File: src/rtl/adder_arbiter_32bit.sv
// Two-requester round-robin arbiter in front of a multi-cycle 32-bit ripple-carry adder.
// Optional feature macro: OVERFLOW_FLAG_EN adds a registered two's-complement overflow output (ovf).
module adder_arbiter_32bit #(
    parameter int LAT = 2
) (
    input  logic        clk,
    input  logic        rst,
    input  logic        req0,
    input  logic        req1,
    input  logic [31:0] a0,
    input  logic [31:0] b0,
    input  logic [31:0] a1,
    input  logic [31:0] b1,
    input  logic        cin0,
    input  logic        cin1,
    output logic        gnt0,
    output logic        gnt1,
    output logic        busy,
    output logic        done,
    output logic        done_id,
    output logic [31:0] sum,
    output logic        c_out
`ifdef OVERFLOW_FLAG_EN
    ,
    output logic        ovf
`endif
);

    typedef enum logic [1:0] {
        IDLE = 2'd0,
        CALC = 2'd1,
        DONE = 2'd2
    } state_t;

    localparam logic [3:0] LAST_CNT = 4'(LAT - 1);

    state_t      state;
    state_t      state_next;
    logic [3:0]  cnt;
    logic        last_id;
    logic [31:0] op_a;
    logic [31:0] op_b;
    logic        op_cin;
    logic        op_id;
    logic [31:0] raw_sum;
    logic        raw_cout;
    logic        calc_last;
    logic        grant_any;

    // Tie goes to the requester that did not win last time (last_id).
    always_comb begin
        // NOTE: every combinational output gets a default first so no path leaves it unassigned and infers a latch.
        gnt0 = 1'b0;
        gnt1 = 1'b0;
        if (!rst && state == IDLE) begin
            gnt0 = req0 && (!req1 || last_id);
            gnt1 = req1 && (!req0 || !last_id);
        end
    end

    assign grant_any = gnt0 || gnt1;
    assign calc_last = (state == CALC) && (cnt == LAST_CNT);

    always_ff @(posedge clk or posedge rst) begin
        // NOTE: sequential state uses non-blocking assignments so every register samples pre-edge values.
        if (rst) begin
            state <= IDLE;
        end else begin
            state <= state_next;
        end
    end

    always_comb begin
        state_next = state;
        busy       = 1'b0;
        done       = 1'b0;
        case (state)
            IDLE: begin
                if (grant_any) begin
                    state_next = CALC;
                end
            end
            CALC: begin
                busy = 1'b1;
                if (calc_last) begin
                    state_next = DONE;
                end
            end
            DONE: begin
                busy       = 1'b1;
                done       = 1'b1;
                state_next = IDLE;
            end
            default: begin
                state_next = IDLE;
            end
        endcase
    end

    always_ff @(posedge clk or posedge rst) begin
        if (rst) begin
            cnt <= 4'd0;
        end else if (state == CALC && !calc_last) begin
            cnt <= cnt + 4'd1;
        end else begin
            cnt <= 4'd0;
        end
    end

    always_ff @(posedge clk or posedge rst) begin
        if (rst) begin
            last_id <= 1'b1;
        end else if (grant_any) begin
            last_id <= gnt1;
        end
    end

    // Operand capture decouples the adder from the ports for the whole operation.
    always_ff @(posedge clk or posedge rst) begin
        // NOTE: the capture registers are reset too, so the adder never settles on power-up garbage.
        if (rst) begin
            op_a   <= 32'd0;
            op_b   <= 32'd0;
            op_cin <= 1'b0;
            op_id  <= 1'b0;
        end else if (grant_any) begin
            op_a   <= gnt1 ? a1 : a0;
            op_b   <= gnt1 ? b1 : b0;
            op_cin <= gnt1 ? cin1 : cin0;
            op_id  <= gnt1;
        end
    end

    // Explicit ripple-carry chain; LAT cycles are budgeted for it to settle.
    always_comb begin
        logic c;
        // NOTE: blocking assignments here are intentional: the carry variable is rewritten each bit position.
        c       = op_cin;
        raw_sum = 32'd0;
        for (int i = 0; i < 32; i++) begin
            raw_sum[i] = op_a[i] ^ op_b[i] ^ c;
            c          = (op_a[i] & op_b[i]) | (c & (op_a[i] ^ op_b[i]));
        end
        raw_cout = c;
    end

    always_ff @(posedge clk or posedge rst) begin
        if (rst) begin
            sum     <= 32'd0;
            c_out   <= 1'b0;
            done_id <= 1'b0;
        end else if (calc_last) begin
            sum     <= raw_sum;
            c_out   <= raw_cout;
            done_id <= op_id;
        end
    end

`ifdef OVERFLOW_FLAG_EN
    always_ff @(posedge clk or posedge rst) begin
        if (rst) begin
            ovf <= 1'b0;
        end else if (calc_last) begin
            ovf <= (op_a[31] == op_b[31]) && (raw_sum[31] != op_a[31]);
        end
    end
`endif

endmodule

File: config.mk
export PLATFORM = asap7
export DESIGN_NAME = adder_arbiter_32bit
export DESIGN_NICKNAME = d
export VERILOG_FILES = /design/src/rtl/adder_arbiter_32bit.sv
export SDC_FILE = /design/constraint.sdc
export NUM_CORES = 1
export LEC_CHECK = 0
export ABC_CLOCK_PERIOD_IN_PS = 1530
export BUFFER_PORTS_ARGS = -buffer_cell BUFx4_ASAP7_75t_R
export CAP_MARGIN = 20
export CORE_AREA = 1.5 1.5 20.3 16.7
export CORNER = BC
export CTS_CLUSTER_SIZE = 14
export DETAILED_ROUTE_END_ITERATION = 7
export DIE_AREA = 0 0 21.8 18.2
export MAX_ROUTING_LAYER = M5
export PLACE_DENSITY = 0.55
export SYNTH_ARGS = -nofsm -noshare
export SYNTH_HDL_FRONTEND = slang
export SYNTH_SLANG_ARGS = --single-unit
File: constraint.sdc
# times in ps, capacitances in fF
create_clock -name clk -period 1530 [get_ports clk]
set_input_delay 229.5 -clock clk [delete_from_list [all_inputs] [get_ports clk]]
set_output_delay 229.5 -clock clk [all_outputs]
set_load 5 [all_outputs]
==> metrics, run 1 <==
# fillers=1424; CP max stage cell=DFFASRHQNx1; TritonCTS clock tree=done; peak supply drop=0.00138 V; Area Overhead vs Synth=22.9%; CORE AREA=278 um^2; # port buffers=171; count of pins over their slew limit=0; # DRC=0; register area=40.6 um^2; count of final setup violators=0; PD cells=5750 nW/um^2; LEAKAGE=58.7 nW; Worst EP arrival=1071 ps; WL final=2560 um; critical path's largest stage delay=42 ps; HPWL Detailed=1770 um; RSZ-0062 raised after global routing=no; Overall Global Routing Usage=10.2%; Multi-input gate area=45.3 um^2; TNS Setup=0 ps; row cnt=55; # resized after CTS=0; Reg clk slew, reported paths=24 ps; HP Class=register to register; Top FF cell, synth=DFFASRHQNx1; Final Cycle Share=67.6%; Mean Syn Cell Area=0.140 um^2; Die ar.=397 um^2; Starting DRT DRC Count=180; io pins=172; commonest cells in the netlist=INVx1 (134), DFFASRHQNx1 (107), OA21x2 (99); Peak Freq=966 MHz; Die X=21.8 um; worst skew pair latency=51 ps; Clock Sinks=107; TritonCTS buffer count=9; skew final=5.04 ps; top cell type by total area after synthesis=DFFASRHQNx1; Routed wire per std cell=2.47 um; CTS Buffer Depth=2; Total Nets Final=1090; Post-Layout Cell Count=1038; Setup CP Type=register to register; Post-Syn Area=97.1 um^2; Final Hold Slack=40.3 ps; Reg2Reg Setup Slack=495 ps; Yosys cell types=25; total grt overflow=0; top-count cell post-synth=INVx1; Vias=7109; CTS Hold Bufs=0; final hold vios=0; Post-synth ARST share=100%; first-pass GRT wire length=3900 um; Starting Density=34.9%; maxcap violations=0; #FFs+latches synth=107; startpoint types=register; Worst-Margin Slew=242 ps; CP Capture Type=register; total setup buffers inserted after CTS=0; number of routed nets with antenna violations=0; Synth area leaders=DFFASRHQNx1 (42%), OA21x2 (10%), OA22x2 (9.8%); sequential cell area fraction in the yosys report=41.8%; Avg Vias per Cell=6.85; vias in the first global route=6765; Final min period=1035 ps; Mapped Cells=693; die height=18.2 um; DRT Pass-1 Iters=4; Synth top area share=41.8%; worst-path maximum fanout=2; largest net degree at the start of global routing=70; max_slew headroom=24.5%; H-tree Lvls=3; Final Util=42.9%; layout cell share with drive strength beyond 1=47.1%; Placed Cells=1023; Root Buffer=BUFx4; gpl congestion=0.583; status=finished, final reports clean; worst endpoint required time=1566 ps; Synth Warn #=1; diode count=0
## metal layers
| metal | global-route usage, % | up-vias | routed length (um) |
|---|---|---|---|
| M3 | 14.2 | 412 | 1110 |
| M1 | - | 2614 | - |
| M2 | 19.6 | 3987 | 1140 |
| M6 | - | 0 | 0 |
| M5 | 1.81 | 0 | 86 |
| M7 | - | - | 0 |
| M4 | 2.71 | 96 | 226 |
## sequential cells by signal, indices dropped and copies added, names as in the netlist
| signal | count |
|---|---|
| c_out | 1 |
| cnt | 4 |
| done_id | 1 |
| last_id | 1 |
| op_a | 32 |
| op_b | 32 |
| op_cin | 1 |
| op_id | 1 |
| state | 2 |
| sum | 32 |
## placed cells by master (no fill, tap or decap), types with 4 or more instances in the layout
cell type | synthesis | final
AO21x1 | 65 | 65
OA21x2 | 99 | 99
OAI21x1 | 4 | 4
OA211x2 | 65 | 65
NAND2x1 | 34 | 34
OA22x2 | 65 | 65
AND2x2 | 5 | 5
FAx1 | 32 | 32
AND3x1 | 4 | 4
INVx1 | 134 | 133
TIEHIx1 | 1 | 107
BUFx3 | 9 | 6
BUFx4 | 0 | 180
DFFASRHQNx1 | 107 | 107
## cell type report
class | instances | area share, %
Inverter | 136 | 5.02
Sequential cell | 107 | 34.0
Clock buffer | 12 | 1.09
Tap cell | 110 | 2.69
Multi-Input combinational cell | 386 | 38.0
Clock inverter | 3 | 0.232
Timing Repair Buffer | 177 | 15.1
Tie cell | 107 | 3.92
## worst paths after layout
path	start	endpoint	cells after the start
worst max-delay path	op_b[0]$_DFFE_PP0P_	sum[31]$_DFFE_PP0P_	66
worst min-delay path	op_id$_DFFE_PP0P_	op_id$_DFFE_PP0P_	1
worst max register to register	op_b[0]$_DFFE_PP0P_	sum[31]$_DFFE_PP0P_	66
worst min register to register	op_id$_DFFE_PP0P_	op_id$_DFFE_PP0P_	1
max in group asynchronous	rst	sum[15]$_DFFE_PP0P_	3
min in group asynchronous	rst	sum[1]$_DFFE_PP0P_	2
## cells by family (layout without fill, tap and decap cells)
group           after synthesis  in the layout  synth area share, %
compound gates              299            299                 34.5
flops                       107            107                 41.8
xor+xnor                      2              2                0.330
other cells                   1            107               0.0450
simple gates                 53             53                 5.08
fa+ha+maj                    32             32                 6.73
buf+inv                     199            328                 11.6
## power by group
part	internal [mW]	leakage [nW]	switching, mW
Clock	0.0216	1.21	0.0350
Combinational	0.195	44.5	0.227
Sequential	0.187	13.0	0.0201
## worst max-delay path: cells and delay by family (launching register included)
family	cells	cell delay, ps
fa+ha+maj	32	556
flops	1	42
simple gates	1	14
buf+inv	32	385
compound gates	1	19
## metrics by stage
step | power (mW) | setup WS [ps] | instance area (um^2)
floorplan | 0.567 | 547 | 102
global placement | 0.635 | 495 | 118
detailed placement | 0.637 | 489 | 118
CTS | 0.692 | 481 | 119
global route | 0.714 | 428 | 119
finish | 0.686 | 495 | 119
Power figures use the tool's default switching activity.
==> run 2: changes to the inputs <==
ABC_CLOCK_PERIOD_IN_PS = 975   (was 1530)
clock period = 975 ps   (was 1530 ps; I/O delays follow)
==> metrics, run 2 (synthesis gave the netlist of run 1 again) <==
status=finished, violations left; failing checks=setup timing; Placed Cells=1025 (+0.20%); total grt overflow=0 (unchanged); WL M3=1020 um (-8.7%); Post-Layout Cell Count=1041 (+0.29%); Top Registers=op_a (32), op_b (32), sum (32); Worst EP arrival=1072 ps (about the same); Clock Power Share=8.1% (-0.2 points); startpoint types=register; CORE AREA=278 um^2 (unchanged); post-route cell area=120 um^2 (+0.21%); layout cell share with drive strength beyond 1=47.5% (+0.39 points); maxcap violations=0 (unchanged); Final Cycle Share=106% (+39 points); Root Buffer=BUFx4; Die ar.=397 um^2 (unchanged); Starting DRT DRC Count=172 (-4.4%); largest net degree at the start of global routing=70 (unchanged); Final min period=1035 ps (+0.0972 ps); io pins=172 (unchanged); Starting Density=34.9% (unchanged); vias in the first global route=6754 (-0.16%); GRT M3 Usage=12.8% (-1.4 points); first-pass GRT wire length=3820 um (-2.0%); CP Capture Type=register; count of final setup violators=4 (+4); worst skew pair latency=53 ps (about the same); Peak Freq=966 MHz (about the same); peak supply drop=0.00194 V (+40%); DRT Pass-1 Iters=4 (unchanged); commonest non-fill, non-tap cell in the layout=BUFx4; worst-path maximum fanout=2 (unchanged); count of pins over their slew limit=0 (unchanged); max_slew headroom=23.4% (-1.1 points); switching power total=447 uW (+58%); worst endpoint required time=1012 ps (-554 ps); WL final=2490 um (-2.9%); pre-CTS WS=-64.1 ps (-553 ps); # port buffers=171 (unchanged); Total Nets Final=1093 (+0.28%); LEAKAGE=58.9 nW (+0.33%); HP Class=register to register; Worst-Margin Slew=245 ps (+3.46 ps); Area Overhead vs Synth=23.2%; M4 Track Usage GR=2.63% (-0.077 points); GR Util M2=19.9% (+0.35 points); skew final=5.47 ps (+0.424 ps); Clock Sinks=107 (unchanged); final worst setup slack=-60.0 ps (-555 ps); CTS Buffer Depth=2 (unchanged); TNS Setup=-121 ps (-121 ps); CTS Hold Bufs=0 (unchanged); total power=1.08 mW (+58%); Vias=7276 (+2.3%); most frequent cells in the layout=BUFx4 (180), INVx1 (131), DFFASRHQNx1 (107), TIEHIx1 (107), OA21x2 (99); diode count=0 (unchanged); DR WL M4=213 um (-5.8%); HPWL Detailed=1700 um (-3.7%); H-tree Lvls=3 (unchanged); Reg2Reg Setup Slack=-60 ps (-555 ps); Overall Global Routing Usage=9.86% (-0.30 points); RSZ-0062 raised after global routing=yes; PD cells=9030 nW/um^2 (+57%); die height=18.2 um (unchanged); # fillers=1485 (+4.3%); Int Power=634 uW (+57%); TritonCTS clock tree=done; TritonCTS buffer count=9 (unchanged); Avg Vias per Cell=6.99 (+2.1%); final hold vios=0 (unchanged); cell repeated most along the worst path=FAx1; Routed wire per std cell=2.39 um (-3.2%); Top Usage Layer GRT=M2; row cnt=55 (unchanged); M2 WL=1150 um (+1.1%); Die X=21.8 um (unchanged); CP max stage cell=DFFASRHQNx1; Switching Share=41.3% (+0.18 points); number of routed nets with antenna violations=0 (unchanged); Reg power frac=29.7% (-0.5 points); Final Util=43.0% (+0.089 points); placed cell area=118 um^2 (+0.16%); critical path's largest stage delay=45 ps (+3 ps); Comb power frac=62.1% (+0.6 points); Final Hold Slack=39.6 ps (-0.668 ps); Setup CP Type=register to register; gpl congestion=0.579 (-0.79%); # DRC=0 (unchanged); Reg clk slew, reported paths=24 ps (about the same)
-- run 2: cell count changes in the layout (fill, tap and decap cells not counted) --
cell,change
BUFx12,-1
BUFx2,-2
BUFx3,+3
BUFx8,+1
INVx1,-2
INVx2,+2
INVx3,+2
INVx4,-1
INVx5,+1
-- run 2: path summary, 6_finish.rpt --
kind | start | to | depth (start not counted)
setup / recovery | op_b[0]$_DFFE_PP0P_ | sum[31]$_DFFE_PP0P_ | 66
hold / removal | op_id$_DFFE_PP0P_ | op_id$_DFFE_PP0P_ | 1
setup reg to reg | op_b[0]$_DFFE_PP0P_ | sum[31]$_DFFE_PP0P_ | 66
hold reg to reg | op_id$_DFFE_PP0P_ | op_id$_DFFE_PP0P_ | 1
max in group asynchronous | rst | sum[13]$_DFFE_PP0P_ | 3
min in group asynchronous | rst | op_a[27]$_DFFE_PP0P_ | 2
-- run 2: final cells by class --
| cell class | instances | area (um^2) | area share, % |
|---|---|---|---|
| well taps | 110 | 3.21 | 2.68 |
| inverters | 136 | 6.02 | 5.04 |
| multi-input cells | 386 | 45.3 | 37.9 |
| repair buffers | 180 | 18.2 | 15.3 |
| tie cells | 107 | 4.68 | 3.91 |
| clock buffers | 10 | 1.09 | 0.914 |
| clock inverters | 5 | 0.437 | 0.366 |
| flip-flops and latches | 107 | 40.6 | 33.9 |
-- run 2: power groups by stage --
stage	Combinational, mW	Clock, mW	Sequential, mW
floorplan	0.562	0	0.327
global placement	0.674	0	0.327
detailed placement	0.674	0	0.327
CTS	0.676	0.0900	0.321
global route	0.706	0.0942	0.325
finish	0.671	0.0879	0.321
-- run 2: routing by layer --
layer / part of all wire [%] / up-vias
M1: - / 2621
M2: 46 / 4119
M3: 41 / 433
M4: 8.6 / 103
M5: 4.3 / 0
M6: 0 / 0
M7: 0 / -
-- run 2: critical path: cells and delay by family (launching register included) --
family	cells	cell delay (ps)
adders and majority gates	32	557
buffers and inverters	32	384
DFF	1	45
AOI/OAI and AO/OA	1	20
and+or+nand+nor	1	11
-- run 2: what timing repair did --
item / CTS / global route
setup endpoints to repair: 4 / 6
pin swaps: 3 / 5
gates resized for setup: 1 / 0
setup buffers: 0 / 1
==> run 3: changes to the inputs <==
PLACE_DENSITY = 0.65   (was 0.55)
==> metrics, run 3 (synthesis gave the netlist of run 1 again) <==
final worst setup slack=-59.4 ps (+0.540 ps); CP endpoint=sum[31]$_DFFE_PP0P_; Worst-Margin Slew=215 ps (-30.7 ps); worst endpoint required time=1013 ps (about the same); WL final=2420 um (-2.7%); LEAKAGE=59.3 nW (+0.56%); # resized after CTS=0 (-1); R2R cell count=66 (unchanged); largest net degree at the start of global routing=69 (-1.4%); critical path startpoint=op_b[0]$_DFFE_PP0P_; post-route cell area=120 um^2 (+0.27%); CP max stage cell=DFFASRHQNx1; switching power total=445 uW (-0.47%); Vias=7093 (-2.5%); Post-Layout Cell Count=1042 (+0.096%); # DRC=0 (unchanged); Final min period=1034 ps (-0.540 ps); Clock Sinks=107 (unchanged); RSZ-0062 raised after global routing=yes; vias in the first global route=6695 (-0.87%); total grt overflow=0 (unchanged); Top Usage Layer GRT=M2; Final Cycle Share=106% (about the same); Int Power=641 uW (+1.2%); failing checks=setup timing; Peak Freq=967 MHz (about the same); Routed wire per std cell=2.33 um (-2.7%); Worst EP arrival=1072 ps (about the same); FF-to-FF End=sum[31]$_DFFE_PP0P_; Avg Vias per Cell=6.81 (-2.6%); TritonCTS buffer count=9 (unchanged); Root Buffer=BUFx4; Comb power frac=61.3% (-0.8 points); Clock Power Share=9.1% (+1.0 points); maxcap violations=0 (unchanged); CP Capture Type=register; layout cell share with drive strength beyond 1=47.4% (-0.051 points); Setup CP Type=register to register; number of routed nets with antenna violations=0 (unchanged); skew final=4.36 ps (-1.10 ps); Switching Share=40.9% (-0.41 points); Starting Density=34.9% (unchanged); cell repeated most along the worst path=FAx1; placed cell area=118 um^2 (about the same); Area Overhead vs Synth=23.5%; CTS Hold Bufs=0 (unchanged); Reg2Reg Setup Slack=-59 ps (about the same); HPWL Detailed=1710 um (+0.52%); peak supply drop=0.00245 V (+26%); M4 Track Usage GR=2.78% (+0.15 points); gpl congestion=0.572 (-1.2%); worst-path maximum fanout=2 (unchanged); DRT Pass-1 Iters=4 (unchanged); count of pins over their slew limit=0 (unchanged); startpoint types=register; PD cells=9060 nW/um^2 (+0.25%); RR Startpoint=op_b[0]$_DFFE_PP0P_; critical path's largest stage delay=46 ps (about the same); die height=18.2 um (unchanged); diode count=0 (unchanged); count of final setup violators=4 (unchanged); Top Registers=op_a (32), op_b (32), sum (32); GR Util M2=18.7% (-1.2 points); status=finished, violations left; # port buffers=171 (unchanged); Placed Cells=1026 (+0.098%); max_slew headroom=33.0% (+9.6 points); Total Nets Final=1093 (unchanged); TritonCTS clock tree=done; Reg clk slew, reported paths=25 ps (about the same); row cnt=55 (unchanged); commonest non-fill, non-tap cell in the layout=BUFx4; worst skew pair latency=51 ps (about the same); Reg power frac=29.6% (about the same); Starting DRT DRC Count=210 (+22%); Overall Global Routing Usage=9.75% (-0.11 points); H-tree Lvls=3 (unchanged); Die ar.=397 um^2 (unchanged); io pins=172 (unchanged); CORE AREA=278 um^2 (unchanged); # fillers=1439 (-3.1%); first-pass GRT wire length=3800 um (-0.63%); final hold vios=0 (unchanged); GRT M3 Usage=13.4% (+0.54 points); Die X=21.8 um (unchanged); HP Class=register to register; CTS Buffer Depth=2 (unchanged); most frequent cells in the layout=BUFx4 (180), INVx1 (132), DFFASRHQNx1 (107), TIEHIx1 (107), OA21x2 (99)
-- run 3: cell count changes in the layout (fill, tap and decap cells not counted), sizes merged --
cell	previous run	this run
BUF	190	192
INV	141	140
-- run 3: per-stage QoR --
step | util [%] | hold slack, ps | power, mW | setup TNS, ps | setup slack (ps)
3_3_place_gp | 42.4 | 39.6 | 0.992 | -113 | -57.5
2_1_floorplan | - | 38.3 | 0.889 | -6.76 | -6.76
3_5_place_dp | 42.4 | 39.9 | 0.996 | -145 | -64.6
6_report | 43.1 | 39.8 | 1.09 | -124 | -59.4
4_1_cts | 43.1 | 40.3 | 1.09 | -173 | -72.4
5_1_grt | 43.1 | 42.1 | 1.13 | -400 | -122
-- run 3: how the worst min path moves through the flow --
stage	end	from	cells after the start	slack (ps)
final	op_id$_DFFE_PP0P_	op_id$_DFFE_PP0P_	1	40
after CTS	op_id$_DFFE_PP0P_	op_id$_DFFE_PP0P_	1	40
after global routing	op_id$_DFFE_PP0P_	op_id$_DFFE_PP0P_	1	42
after detailed placement	op_id$_DFFE_PP0P_	op_id$_DFFE_PP0P_	1	40
after floorplan	op_id$_DFFE_PP0P_	op_id$_DFFE_PP0P_	1	38
after global placement	op_id$_DFFE_PP0P_	op_id$_DFFE_PP0P_	1	40
-- run 3: metal layers --
layer | vias to the layer above | wire length, um
M7 | - | 0
M6 | 0 | 0
M5 | 0 | 104
M4 | 100 | 252
M3 | 450 | 1040
M2 | 3920 | 1030
M1 | 2623 | -
-- run 3: timing repair --
action,in CTS,in global routing
endpoints found under the setup margin,4,6
pin swaps,2,2
setup buffers,0,0
-- run 3: cell type report --
class	instances	area, um^2	area share [%]
multi-input cells	386	45.3	37.8
clock inverters	4	0.365	0.304
inverters	136	6.01	5.01
clock buffers	12	1.50	1.25
tie cells	107	4.68	3.90
repair buffers	180	18.2	15.2
flip-flops and latches	107	40.6	33.8
well taps	110	3.21	2.68
-- run 3: power groups by stage --
stage               clock network, mW  logic, mW  registers (mW)
floorplan                           0      0.562           0.327
global placement                    0      0.666           0.327
detailed placement                  0      0.669           0.327
CTS                             0.101      0.671           0.321
global route                    0.105      0.700           0.324
finish                         0.0991      0.666           0.321
-- run 3: worst max-delay path: cells and delay by family (launching register included) --
family | cells | cell delay (ps)
compound gates | 1 | 19
flops | 1 | 46
buf+inv | 32 | 385
simple gates | 1 | 11
fa+ha+maj | 32 | 555
